## config.mk

```make
export PLATFORM = ihp-sg13g2
export DESIGN_NAME = triangle_feeder
export DESIGN_NICKNAME = d
export VERILOG_FILES = /design/src/rtl/triangle_feeder.sv
export SDC_FILE = /design/constraint.sdc
export NUM_CORES = 1
export LEC_CHECK = 0
export BUFFER_PORTS_ARGS = -buffer_cell sg13g2_buf_2
export CORE_MARGIN = 20
export CORE_UTILIZATION = 45
export CTS_BUF_LIST = sg13g2_buf_8
export DETAILED_ROUTE_END_ITERATION = 8
export PLACE_DENSITY = 0.73
export REMOVE_ABC_BUFFERS = 1
export SETUP_SLACK_MARGIN = 0.02
export SLEW_MARGIN = 20
export SYNTH_ARGS = -nofsm -noshare
export SYNTH_HDL_FRONTEND = slang
export SYNTH_SLANG_ARGS = --single-unit
```

## constraint.sdc

```tcl
create_clock -name clk -period 1.3 [get_ports clk]
set_clock_uncertainty 0.2 [all_clocks]
set_input_delay 0 -clock clk [delete_from_list [all_inputs] [get_ports clk]]
set_output_delay 0 -clock clk [all_outputs]
set_load 0.02 [all_outputs]
```

## src/rtl/triangle_feeder.sv

```systemverilog
// Triangle feeder: reads a count and then six coordinate words per triangle from the command stream, and answers each Rasteriser next_triangle request with registered, clamped vertices.
// data_ready rises 6 cycles after a request when the stream never stalls; a low word_valid just stalls the fetch.
module triangle_feeder #(
  parameter int COORD_W  = 16,
  parameter int SCREEN_W = 640,
  parameter int SCREEN_H = 480
) (
  input  logic               clk,
  input  logic               reset,
  input  logic               opcode_received,
  input  logic [COORD_W-1:0] word_in,
  input  logic               word_valid,
  output logic               word_ready,
  input  logic               next_triangle,
  output logic [COORD_W-1:0] x1,
  output logic [COORD_W-1:0] y1,
  output logic [COORD_W-1:0] x2,
  output logic [COORD_W-1:0] y2,
  output logic [COORD_W-1:0] x3,
  output logic [COORD_W-1:0] y3,
  output logic               data_ready,
  output logic               triangle_done,
  output logic               frame_ready,
  output logic               busy
);

  typedef enum logic [2:0] {
    IDLE, GET_COUNT, WAIT_REQ, FETCH, READY, DONE
  } state_t;

  localparam logic [COORD_W-1:0] X_MAX = COORD_W'(SCREEN_W - 1);
  localparam logic [COORD_W-1:0] Y_MAX = COORD_W'(SCREEN_H - 1);

  state_t             state;
  logic [COORD_W-1:0] remaining;
  logic [2:0]         idx;
  logic [COORD_W-1:0] shadow [6];
  logic [COORD_W-1:0] clamped;
  logic               xfer;

  assign word_ready = (state == GET_COUNT) || (state == FETCH);
  assign busy       = (state != IDLE);
  assign xfer       = word_valid && word_ready;

  // Odd slots carry y, even slots carry x.
  always_comb begin
    clamped = word_in;
    if (idx[0]) begin
      if (word_in > Y_MAX) clamped = Y_MAX;
    end else begin
      if (word_in > X_MAX) clamped = X_MAX;
    end
  end

  always_ff @(posedge clk or negedge reset) begin
    if (!reset) begin
      state         <= IDLE;
      remaining     <= '0;
      idx           <= '0;
      x1            <= '0;
      y1            <= '0;
      x2            <= '0;
      y2            <= '0;
      x3            <= '0;
      y3            <= '0;
      data_ready    <= 1'b0;
      triangle_done <= 1'b0;
      frame_ready   <= 1'b0;
      for (int i = 0; i < 6; i++) shadow[i] <= '0;
    end else begin
      triangle_done <= 1'b0;
      frame_ready   <= 1'b0;
      case (state)
        IDLE: begin
          if (opcode_received) state <= GET_COUNT;
        end
        GET_COUNT: begin
          if (xfer) begin
            remaining <= word_in;
            if (word_in == '0) begin
              state         <= DONE;
              triangle_done <= 1'b1;
              frame_ready   <= 1'b1;
            end else begin
              state <= WAIT_REQ;
            end
          end
        end
        WAIT_REQ: begin
          if (next_triangle) begin
            idx   <= '0;
            state <= FETCH;
          end
        end
        FETCH: begin
          if (xfer) begin
            shadow[idx] <= clamped;
            idx         <= idx + 3'd1;
            // Last slot: publish all six at once so outputs never show a partial triangle.
            if (idx == 3'd5) begin
              x1         <= shadow[0];
              y1         <= shadow[1];
              x2         <= shadow[2];
              y2         <= shadow[3];
              x3         <= shadow[4];
              y3         <= clamped;
              remaining  <= remaining - 1'b1;
              data_ready <= 1'b1;
              state      <= READY;
            end
          end
        end
        READY: begin
          if (next_triangle) begin
            data_ready <= 1'b0;
            if (remaining == '0) begin
              state         <= DONE;
              triangle_done <= 1'b1;
              frame_ready   <= 1'b1;
            end else begin
              idx   <= '0;
              state <= FETCH;
            end
          end
        end
        DONE: begin
          state <= IDLE;
        end
        default: state <= IDLE;
      endcase
    end
  end

endmodule

```

==> run_results.csv, run 1 <==
group,metric,value,unit
drt,ant_nets,0,
synthesis,synth_simple_gate_area_frac,0.1225,
sta,relSlewSlack,0.9028,
sta,slew_violations,0,
setup_path,cp.required,1270,ps
synthesis,ys_ff_latch,134,
drt,routedWlPerCell,29.63,um
worst_hold_path,holdCritPathClass,"input pin to flop",
synthesis,post_synth.cell_area_avg,19.69,um^2
clocking,cts_buffer_depth,3,
final_layout,final_common_cell,"dfrbpq_1",
floorplan,placementRows,41,
sta,fin_setup_tns,-1820,ps
global_routing,antenna_found_initial,0,
floorplan,initial_core_util,0.4601,
synthesis,synthMuxAreaShare,0.09346,
flow_run,drv_cap,0,
sta,min_period_over_period,1.042,
synthesis,synth-xor-area-share,0,
sta,worst_pin_slew,243.6,ps
power,power_per_cell_area,1107,nW/um^2
global_routing,grt_pass1_vias,5134,
global_routing,grt-ovfl-total,0,
synthesis,synth_comb_area_leader,"simple AND/OR/NAND/NOR gates",
clocking,clockRootBuffer,"buf_8",
power,total_power,16860,uW
placed_design,postPlaceCellArea,12840,um^2
global_routing,grt_max_degree,17,
setup_path,r2r_end,"x1[9]",
setup_path,end_kind,"flop",
setup_path,path_common_cell,"buf_8",
setup_path,reg2reg_slack,-50,ps
power,vdd_ir_drop_max,14020,uV
setup_path,crit_family,"buffers and inverters",
drt,drt_iter0_drc,222,
final_layout,fillCellCount,1185,
clocking,cts_sinks,134,
status,status,"complete, but fails checks",
final_layout,final_cells,830,
synthesis,yosysWarnings,1,
sta,drv_fanout,1,
sta,rsz0062_at_grt,"true",
setup_path,worstPathArrival,1330,ps
floorplan,design.core.area,24470,um^2
floorplan,taps,0,
final_layout,final_util,0.6224,
synthesis,syn_inst,572,
setup_path,critical-path-max-stage-delay,180,ps
sta,setup_viol,55,
drt,drt-total-wl,24590,um
setup_path,crit_end,"x1[9]",
placed_design,dp_hpwl,17550,um
sta,setup_ws,-54.71,ps
setup_path,cp_max_fo,7,
floorplan,ios,122,
final_layout,final_cell_mix,"dfrbpq_1 (126), buf_2 (114), buf_1 (76)",
status,violations,"fanout limit, setup timing",
global_routing,grt_first_pass_wirelength,36350,um
final_layout,final_area,15230,um^2
synthesis,synth_area,11260,um^2
setup_path,crit_type,"flop to flop",
setup_path,cp_cell_sequence,"nand3b_1, buf_2, a21o_1, nor2_2, buf_8, buf_8, buf_16, mux2_1",
floorplan,die_area,39280,um^2
clocking,insertion_delay,300,ps
setup_path,cp-start-kind,"flop",
final_layout,areaGrowthSynthToFinish,35.27,%
final_layout,drive_gt1_frac,0.3699,
setup_path,r2r-start,"state[2]",
clocking,clk_pin_slew,20,ps
setup_path,critPathBufInv,4,
clocking,htreeDepth,5,
synthesis,synth-compound-area-share,0.1092,
setup_path,r2r_cells,8,
floorplan,die_h,198.2,um
floorplan,die_x,198.2,um
placed_design,dp.cells,732,
sta,fin_crit,1355,ps
synthesis,synth-main-ff-cell,"dfrbpq_1",
global_routing,gr-usage-all-layers,0.08073,
drt,dr.pass1.iters,4,
power,leakage,0.7188,uW
setup_path,critPathLaunch,"state[2]",
setup_path,crit_path_top_delay_cell,"dfrbpq_2",
final_layout,n_antenna_cell,0,
synthesis,synth.distinct_cells,33,
placed_design,port_buffers,85,
drt,viasPerCell,5.959,
sta,hold_violations,0,
sta,max_freq,738.2,MHz
clocking,tritoncts,"built",
final_layout,finalNetCount,847,
placed_design,gp_congestion,0.6574,
drt,vias,4946,
synthesis,synth-seq-area-share,0.5830,
drt,drc_errors,0,
setup_path,cp.depth,8,
clocking,cts_buffers,49,
## layout make-up
class / instances / area [um^2] / area share
multi-input cells: 332 / 3977 / 0.2611
tie cells: 36 / 261.3 / 0.01715
flip-flops and latches: 134 / 6579 / 0.4319
clock inverters: 6 / 32.66 / 0.002144
repair buffers: 250 / 3099 / 0.2035
inverters: 23 / 127.0 / 0.008338
clock buffers: 49 / 1156 / 0.07588
## cell usage after synthesis (all sizes together) (4+ instances only)
| master | instances | area (um^2) |
|---|---|---|
| a21o | 6 | 76.20 |
| a21oi | 65 | 606.0 |
| a22oi | 14 | 151.9 |
| and2 | 4 | 36.29 |
| buf | 82 | 901.8 |
| dfrbpq | 134 | 6564 |
| inv | 23 | 125.2 |
| mux2 | 58 | 1052 |
| nand2 | 13 | 97.98 |
| nand3 | 11 | 99.79 |
| nand3b | 5 | 63.50 |
| nand4 | 4 | 43.55 |
| nor2 | 67 | 515.3 |
| nor2b | 7 | 63.50 |
| nor3 | 8 | 94.35 |
| nor4 | 13 | 196.0 |
| o21ai | 42 | 381.0 |
## cell families (layout without fill, tap and decap cells)
kind of cell,Yosys count,count (layout)
other cells,1,36
simple gates,146,146
buf+inv,105,328
flops,134,134
mux,58,58
compound gates,128,128
## worst min-delay path by stage
stage | startpoint | endpoint | slack (ps) | depth (start not counted)
2_1_floorplan | reset | data_ready | -100 | 0
3_3_place_gp | next_triangle | frame_ready | 20 | 3
3_5_place_dp | next_triangle | frame_ready | 10 | 3
4_1_cts | word_valid | idx[2] | 10 | 6
5_1_grt | word_valid | shadow[85] | 60 | 6
6_report | word_valid | remaining[14] | 30 | 6
## what timing repair did
action / CTS / global route
setup buffers: 13 / 16
gates resized for setup: 47 / 82
hold buffers: 18 / 0
setup endpoints to repair: 68 / 129
hold endpoints to repair: 98 / 0
pin swaps: 15 / 30
## per-layer routing
layer	global-route usage	routed length [um]
Metal5	0	6
Metal4	0.002282	768
Metal3	0.1270	10380
Metal2	0.2025	13440
## worst reg2reg max path: cells and delay by family (launching register included)
family	cells	stage delay, ps
buffers and inverters	4	380
AND/OR/NAND/NOR	2	190
multiplexers	1	160
AO/OA/AOI/OAI	1	130
flip-flops	1	180
## where the power goes
| group | internal, uW | total [uW] | switching, uW |
|---|---|---|---|
| Clock | 2760 | 4090 | 1320 |
| Combinational | 1970 | 4150 | 2180 |
| Sequential | 7920 | 8620 | 702 |
| Total | 12700 | 16900 | 4200 |
## metrics by stage
step | setup WS [ps] | hold slack [ps]
floorplan | -1256 | -104.4
global placement | -7.908 | 20.92
detailed placement | -79.89 | 14.63
CTS | -39.18 | 13.96
global route | -152.0 | 62.71
finish | -54.71 | 30.72
## registers in the layout, summed over array words and instances, names as in the netlist
signal,cells
shadow,50
remaining,16
x1,10
x2,10
x3,10
y1,10
y2,10
y3,10
idx,3
state,3
data_ready,1
frame_ready,1
(Power assumes the default switching activity.)
==> inputs of run 2 (changes only) <==
PLACE_DENSITY = 0.79   (was 0.73)
==> run_results.csv, run 2 (synthesis gave the netlist of run 1 again) <==
group,metric,value,unit
status,status,"complete, but fails checks",
status,violations,"fanout limit, setup timing",
power,seqPwrFrac,0.507,
final_layout,final_util,0.6418,
power,leakage,0.7183,uW
setup_path,crit_path_top_delay_cell,"or2_2",
final_layout,largest_reg_flops,50,
worst_hold_path,worstHoldStart,"word_valid",
setup_path,r2r_end,"shadow[36]",
power,p_sw_frac,0.2540,
setup_path,end_kind,"flop",
clocking,htreeDepth,5,
placed_design,gp_congestion,0.6230,
sta,fin_crit,1384,ps
worst_hold_path,whs_path_depth,5,
clocking,insertion_delay,300,ps
clocking,clockRootBuffer,"buf_8",
sta,setup_viol,64,
placed_design,dp.cells,733,
sta,worst_pin_slew,260.3,ps
clocking,cts_buffer_depth,3,
sta,min_period_over_period,1.064,
global_routing,grt_max_degree,17,
final_layout,largest-register,"shadow",
global_routing,grt_pass1_vias,5120,
floorplan,placementRows,41,
final_layout,final_cells,837,
sta,rsz0062_at_grt,"true",
power,switchingPower,4344,uW
placed_design,pre_cts_ws,-63.22,ps
setup_path,critical-path-max-stage-delay,230,ps
final_layout,final_common_cell,"dfrbpq_1",
drt,route.metal4.wl,1143,um
power,p_clk_frac,0.241,
floorplan,initial_core_util,0.4601,
final_layout,areaGrowthSynthToFinish,39.49,%
drt,routed.top_layer,"Metal5",
clocking,cts_buffers,49,
setup_path,cp.required,1280,ps
setup_path,critPathBufInv,2,
floorplan,die_area,39280,um^2
floorplan,design.core.area,24470,um^2
setup_path,reg2reg_slack,-80,ps
setup_path,cp-start-kind,"flop",
final_layout,final_cell_mix,"dfrbpq_1 (129), buf_2 (105), buf_8 (81)",
drt,routedWlPerCell,30.88,um
sta,slew_violations,0,
clocking,clk_pin_slew,30,ps
drt,drt-metal2-wl,13970,um
drt,ant_nets,0,
setup_path,crit_type,"flop to flop",
worst_hold_path,hold_end,"remaining[14]",
global_routing,gr-usage-all-layers,0.08333,
clocking,tritoncts,"built",
power,power_per_cell_area,1089,nW/um^2
sta,max_freq,722.7,MHz
final_layout,drive_gt1_frac,0.3871,
setup_path,cp_cell_sequence,"nand3b_1, or2_2, nor3_2, buf_8, buf_16, nor2_2, a21oi_2",
floorplan,die_x,198.2,um
final_layout,n_antenna_cell,0,
setup_path,r2r-start,"state[2]",
drt,dr.pass1.iters,5,
worst_hold_path,holdCritPathClass,"input pin to flop",
drt,metal3_length,10730,um
setup_path,worstPathArrival,1360,ps
sta,relSlewSlack,0.8962,
sta,holdWs,4.866,ps
clocking,cts_sinks,134,
flow_run,drv_cap,0,
placed_design,port_buffers,85,
setup_path,r2r_cells,7,
placed_design,dp_hpwl,17920,um
power,vdd_ir_drop_max,9839,uV
floorplan,die_h,198.2,um
global_routing,grt_first_pass_wirelength,37140,um
drt,vias,5125,
drt,drc_errors,0,
sta,hold_violations,0,
power,internal_power,12750,uW
floorplan,ios,122,
global_routing,antenna_found_initial,0,
global_routing,grt-ovfl-total,0,
sta,setup_ws,-83.68,ps
setup_path,crit_family,"simple AND/OR/NAND/NOR gates",
final_layout,largestRegisters,"shadow: 50 flops, remaining: 16 flops",
drt,drt-total-wl,25850,um
sta,drv_fanout,1,
final_layout,finalNetCount,854,
drt,viasPerCell,6.123,
floorplan,taps,0,
drt,drt_iter0_drc,265,
power,comb_power_share,0.252,
setup_path,cp_max_fo,8,
-- run 2: cell type report --
type	count	area, um^2
fill	1079	8767
sequential	134	6574
multi-input combinational	332	4046
timing repair buffer	257	3511
clock buffer	49	1156
tie	36	261.3
inverter	23	127.0
clock inverter	6	32.66
-- run 2: power by group through the flow --
stage	clock (uW)	sequential [uW]	combinational, uW
final	4120	8660	4320
after detailed placement	0	8610	3630
after global placement	0	8530	3470
after floorplan	0	8860	1540
after CTS	4140	8620	3850
after global routing	4350	8790	4640
-- run 2: through the flow --
| stage | cell area, um^2 | power [uW] | TNS, ps |
|---|---|---|---|
| 2_1_floorplan | 10610 | 10400 | -89850 |
| 6_report | 15710 | 17100 | -1668 |
| 4_1_cts | 14760 | 16610 | -934.3 |
| 3_3_place_gp | 12780 | 11990 | -47.86 |
| 5_1_grt | 15710 | 17780 | -6338 |
| 3_5_place_dp | 12780 | 12230 | -2414 |
-- run 2: what timing repair did --
item	4_1_cts	5_1_grt
hold buffers	19	0
gates resized for setup	57	100
endpoints found under the hold margin	92	0
setup buffers	16	15
pin swaps	19	33
endpoints found under the setup margin	112	130
-- run 2: worst max-delay path by stage --
stage / start / to / slack (ps) / cells past startpoint
2_1_floorplan: state[0] / x1[0] / -1260 / 4
5_1_grt: remaining[1] / remaining[14] / -140 / 6
3_5_place_dp: remaining[0] / remaining[13] / -60 / 6
6_report: state[2] / shadow[36] / -80 / 7
3_3_place_gp: state[0] / y2[9] / -6 / 6
4_1_cts: state[2] / y1[3] / -30 / 6
-- run 2: worst register-to-register path: stages, from the launching register on --
cell	delay (ps)
dfrbpq_2	190
nand3b_1	140
or2_2	230
nor3_2	160
buf_8	140
buf_16	90
nor2_2	40
a21oi_2	70
-- run 2: routing by layer --
metal | vias to the layer above | global-route usage
Metal5 | - | 0
Metal2 | 2418 | 0.2164
Metal3 | 150 | 0.1260
Metal1 | 2555 | -
Metal4 | 2 | 0.001597
==> inputs of run 3 (changes only) <==
ABC_AREA = 1   (was default)
==> run_results.csv, run 3 <==
group,metric,value,unit
final_layout,areaGrowthSynthToFinish,49.88,%
floorplan,die_x,195.8,um
sta,holdWs,41.64,ps
synthesis,synth_most_common_cell,"dfrbpq_1",
sta,setup_ws,-330.3,ps
final_layout,final_cell_mix,"dfrbpq_1 (130), buf_2 (108), buf_1 (94)",
status,status,"complete, but fails checks",
setup_path,r2r_cells,10,
sta,rsz0062_at_grt,"true",
floorplan,die_area,38350,um^2
final_layout,largestRegisters,"shadow: 50 flops, remaining: 16 flops",
clocking,htreeDepth,5,
clocking,cts_sinks,134,
worst_hold_path,holdCritPathClass,"input pin to flop",
setup_path,crit_path_top_delay_cell,"nand4_1",
final_layout,largest_reg_flops,50,
synthesis,synth-seq-area-share,0.6007,
drt,drt-total-wl,27300,um
setup_path,cp.required,1280,ps
setup_path,worstPathArrival,1610,ps
setup_path,r2r_end,"remaining[13]",
floorplan,ios,122,
sta,drv_fanout,1,
synthesis,synth_top_area_frac,0.6007,
clocking,clk_pin_slew,30,ps
final_layout,drive_gt1_frac,0.4241,
clocking,clockRootBuffer,"buf_8",
synthesis,synth_top_area_cell,"dfrbpq_1",
sta,fin_crit,1630,ps
synthesis,synth.distinct_cells,27,
sta,hold_violations,0,
drt,viasPerCell,5.748,
placed_design,gp_congestion,0.5618,
setup_path,cp-start-kind,"flop",
global_routing,gr-usage-all-layers,0.08817,
final_layout,finalNetCount,986,
drt,drc_errors,0,
setup_path,critPathLaunch,"remaining[0]",
drt,vias,5570,
clocking,cts_buffers,49,
synthesis,synth-main-ff-cell,"dfrbpq_1",
global_routing,grt_max_degree,17,
placed_design,dp.cells,850,
final_layout,final_common_cell,"dfrbpq_1",
floorplan,die_h,195.8,um
flow_run,drv_cap,0,
global_routing,grt_pass1_vias,5565,
floorplan,design.core.area,23510,um^2
placed_design,postPlaceCellArea,12720,um^2
drt,drt-metal2-wl,14680,um
floorplan,placementRows,40,
sta,worst_pin_slew,251.1,ps
setup_path,r2r-start,"remaining[0]",
placed_design,dp_hpwl,16650,um
placed_design,pre_cts_ws,-250.6,ps
drt,dr.pass1.iters,4,
status,violations,"fanout limit, setup timing",
global_routing,grt-ovfl-total,0,
drt,metal3_length,11000,um
power,vdd_ir_drop_max,12880,uV
setup_path,reg2reg_slack,-330,ps
floorplan,initial_core_util,0.4647,
setup_path,cp_cell_sequence,"nor2_2, nand4_1, nor3_2, nand4_1, nor3_2, buf_2, inv_2, nand3_1, nand3_1, nand2_1",
power,leakage,0.6267,uW
final_layout,final_cells,969,
sta,relSlewSlack,0.8999,
final_layout,largest-register,"shadow",
drt,drt_iter0_drc,312,
setup_path,end_kind,"flop",
global_routing,antenna_found_initial,0,
synthesis,synthTopCellsByArea,"dfrbpq_1 (60%), nor2_1 (5.4%), nand2_1 (5.4%)",
sta,max_freq,613.4,MHz
drt,ant_nets,0,
floorplan,taps,0,
global_routing,grt_first_pass_wirelength,39340,um
sta,setup_viol,134,
sta,slew_violations,0,
synthesis,syn_inst,664,
setup_path,crit_type,"flop to flop",
setup_path,cp_max_fo,3,
final_layout,n_antenna_cell,0,
setup_path,crit_end,"remaining[13]",
synthesis,synth_common_cells,"dfrbpq_1 (134), inv_1 (88), nor2_1 (82)",
drt,routedWlPerCell,28.17,um
drt,route.metal4.wl,1591,um
sta,min_period_over_period,1.254,
power,power_per_cell_area,1124,nW/um^2
setup_path,critical-path-max-stage-delay,200,ps
synthesis,yosysWarnings,1,
clocking,insertion_delay,300,ps
synthesis,post_synth.cell_area_avg,16.46,um^2
final_layout,final_area,16380,um^2
synthesis,ys_ff_latch,134,
clocking,cts_buffer_depth,3,
synthesis,synth_area,10930,um^2
clocking,tritoncts,"built",
final_layout,final_util,0.6965,
placed_design,port_buffers,85,
-- run 3: changes by cell type after synthesis, sizes merged, moves of 6 or more --
cell	change
a22oi	-6
buf	-8
inv	+66
mux2	-39
nand2	+69
nor2	+17
nor4	-12
o21ai	+18
-- run 3: layout make-up --
type                       count  area [um^2]
multi-input combinational    366         3979
clock inverter                 6        32.66
tie                           36        261.3
sequential                   134         6572
timing repair buffer         289         3863
inverter                      89        515.3
fill                         963         7136
clock buffer                  49         1156
-- run 3: cells by family (layout without fill, tap and decap cells) --
logic type / count (synthesis) / in the layout / share of synthesized area
AND/OR/NAND/NOR: 213 / 213 / 0.1547
buffers and inverters: 163 / 433 / 0.09896
AO/OA/AOI/OAI: 134 / 134 / 0.1134
flip-flops: 134 / 134 / 0.6007
multiplexers: 19 / 19 / 0.03155
other: 1 / 36 / 0.0006641
-- run 3: critical path: cells and delay by family (launching register included) --
family	cells	cell delay, ps
buf+inv	2	190
flops	1	180
simple gates	8	930
-- run 3: routing by layer --
| metal | track usage | vias to the layer above | part of all wire |
|---|---|---|---|
| Metal4 | 0.003337 | 4 | 0.058 |
| Metal2 | 0.2276 | 2558 | 0.54 |
| Metal1 | - | 2789 | - |
| Metal3 | 0.1330 | 219 | 0.40 |
| Metal5 | 0 | - | 0.00095 |
-- run 3: how the worst min path moves through the flow --
stage | start | to | slack [ps] | depth (start not counted)
6_report | word_in[12] | shadow[57] | 40 | 8
5_1_grt | word_in[13] | shadow[57] | 30 | 8
4_1_cts | word_valid | remaining[13] | 6 | 7
3_5_place_dp | word_valid | frame_ready | 9 | 3
3_3_place_gp | word_valid | frame_ready | 9 | 3
2_1_floorplan | reset | data_ready | -100 | 0
-- run 3: repair_timing --
item / 4_1_cts / 5_1_grt
hold endpoints to repair: 97 / 0
setup buffers: 40 / 18
endpoints found under the setup margin: 134 / 135
resized for setup: 202 / 96
cloned: 0 / 0
pin swaps: 26 / 20
hold buffers: 21 / 0
-- run 3: power by group --
| part | internal [uW] | total (uW) | switching, uW |
|---|---|---|---|
| combinational | 3190 | 6330 | 3140 |
| sequential | 7380 | 7920 | 536 |
| clock | 2770 | 4160 | 1400 |
-- run 3: through the flow --
step / TNS (ps) / total power [uW]
3_3_place_gp: -13990 / 11860
4_1_cts: -13210 / 17540
6_report: -26830 / 18410
5_1_grt: -35450 / 19170
2_1_floorplan: -136740 / 9993
3_5_place_dp: -20510 / 11980
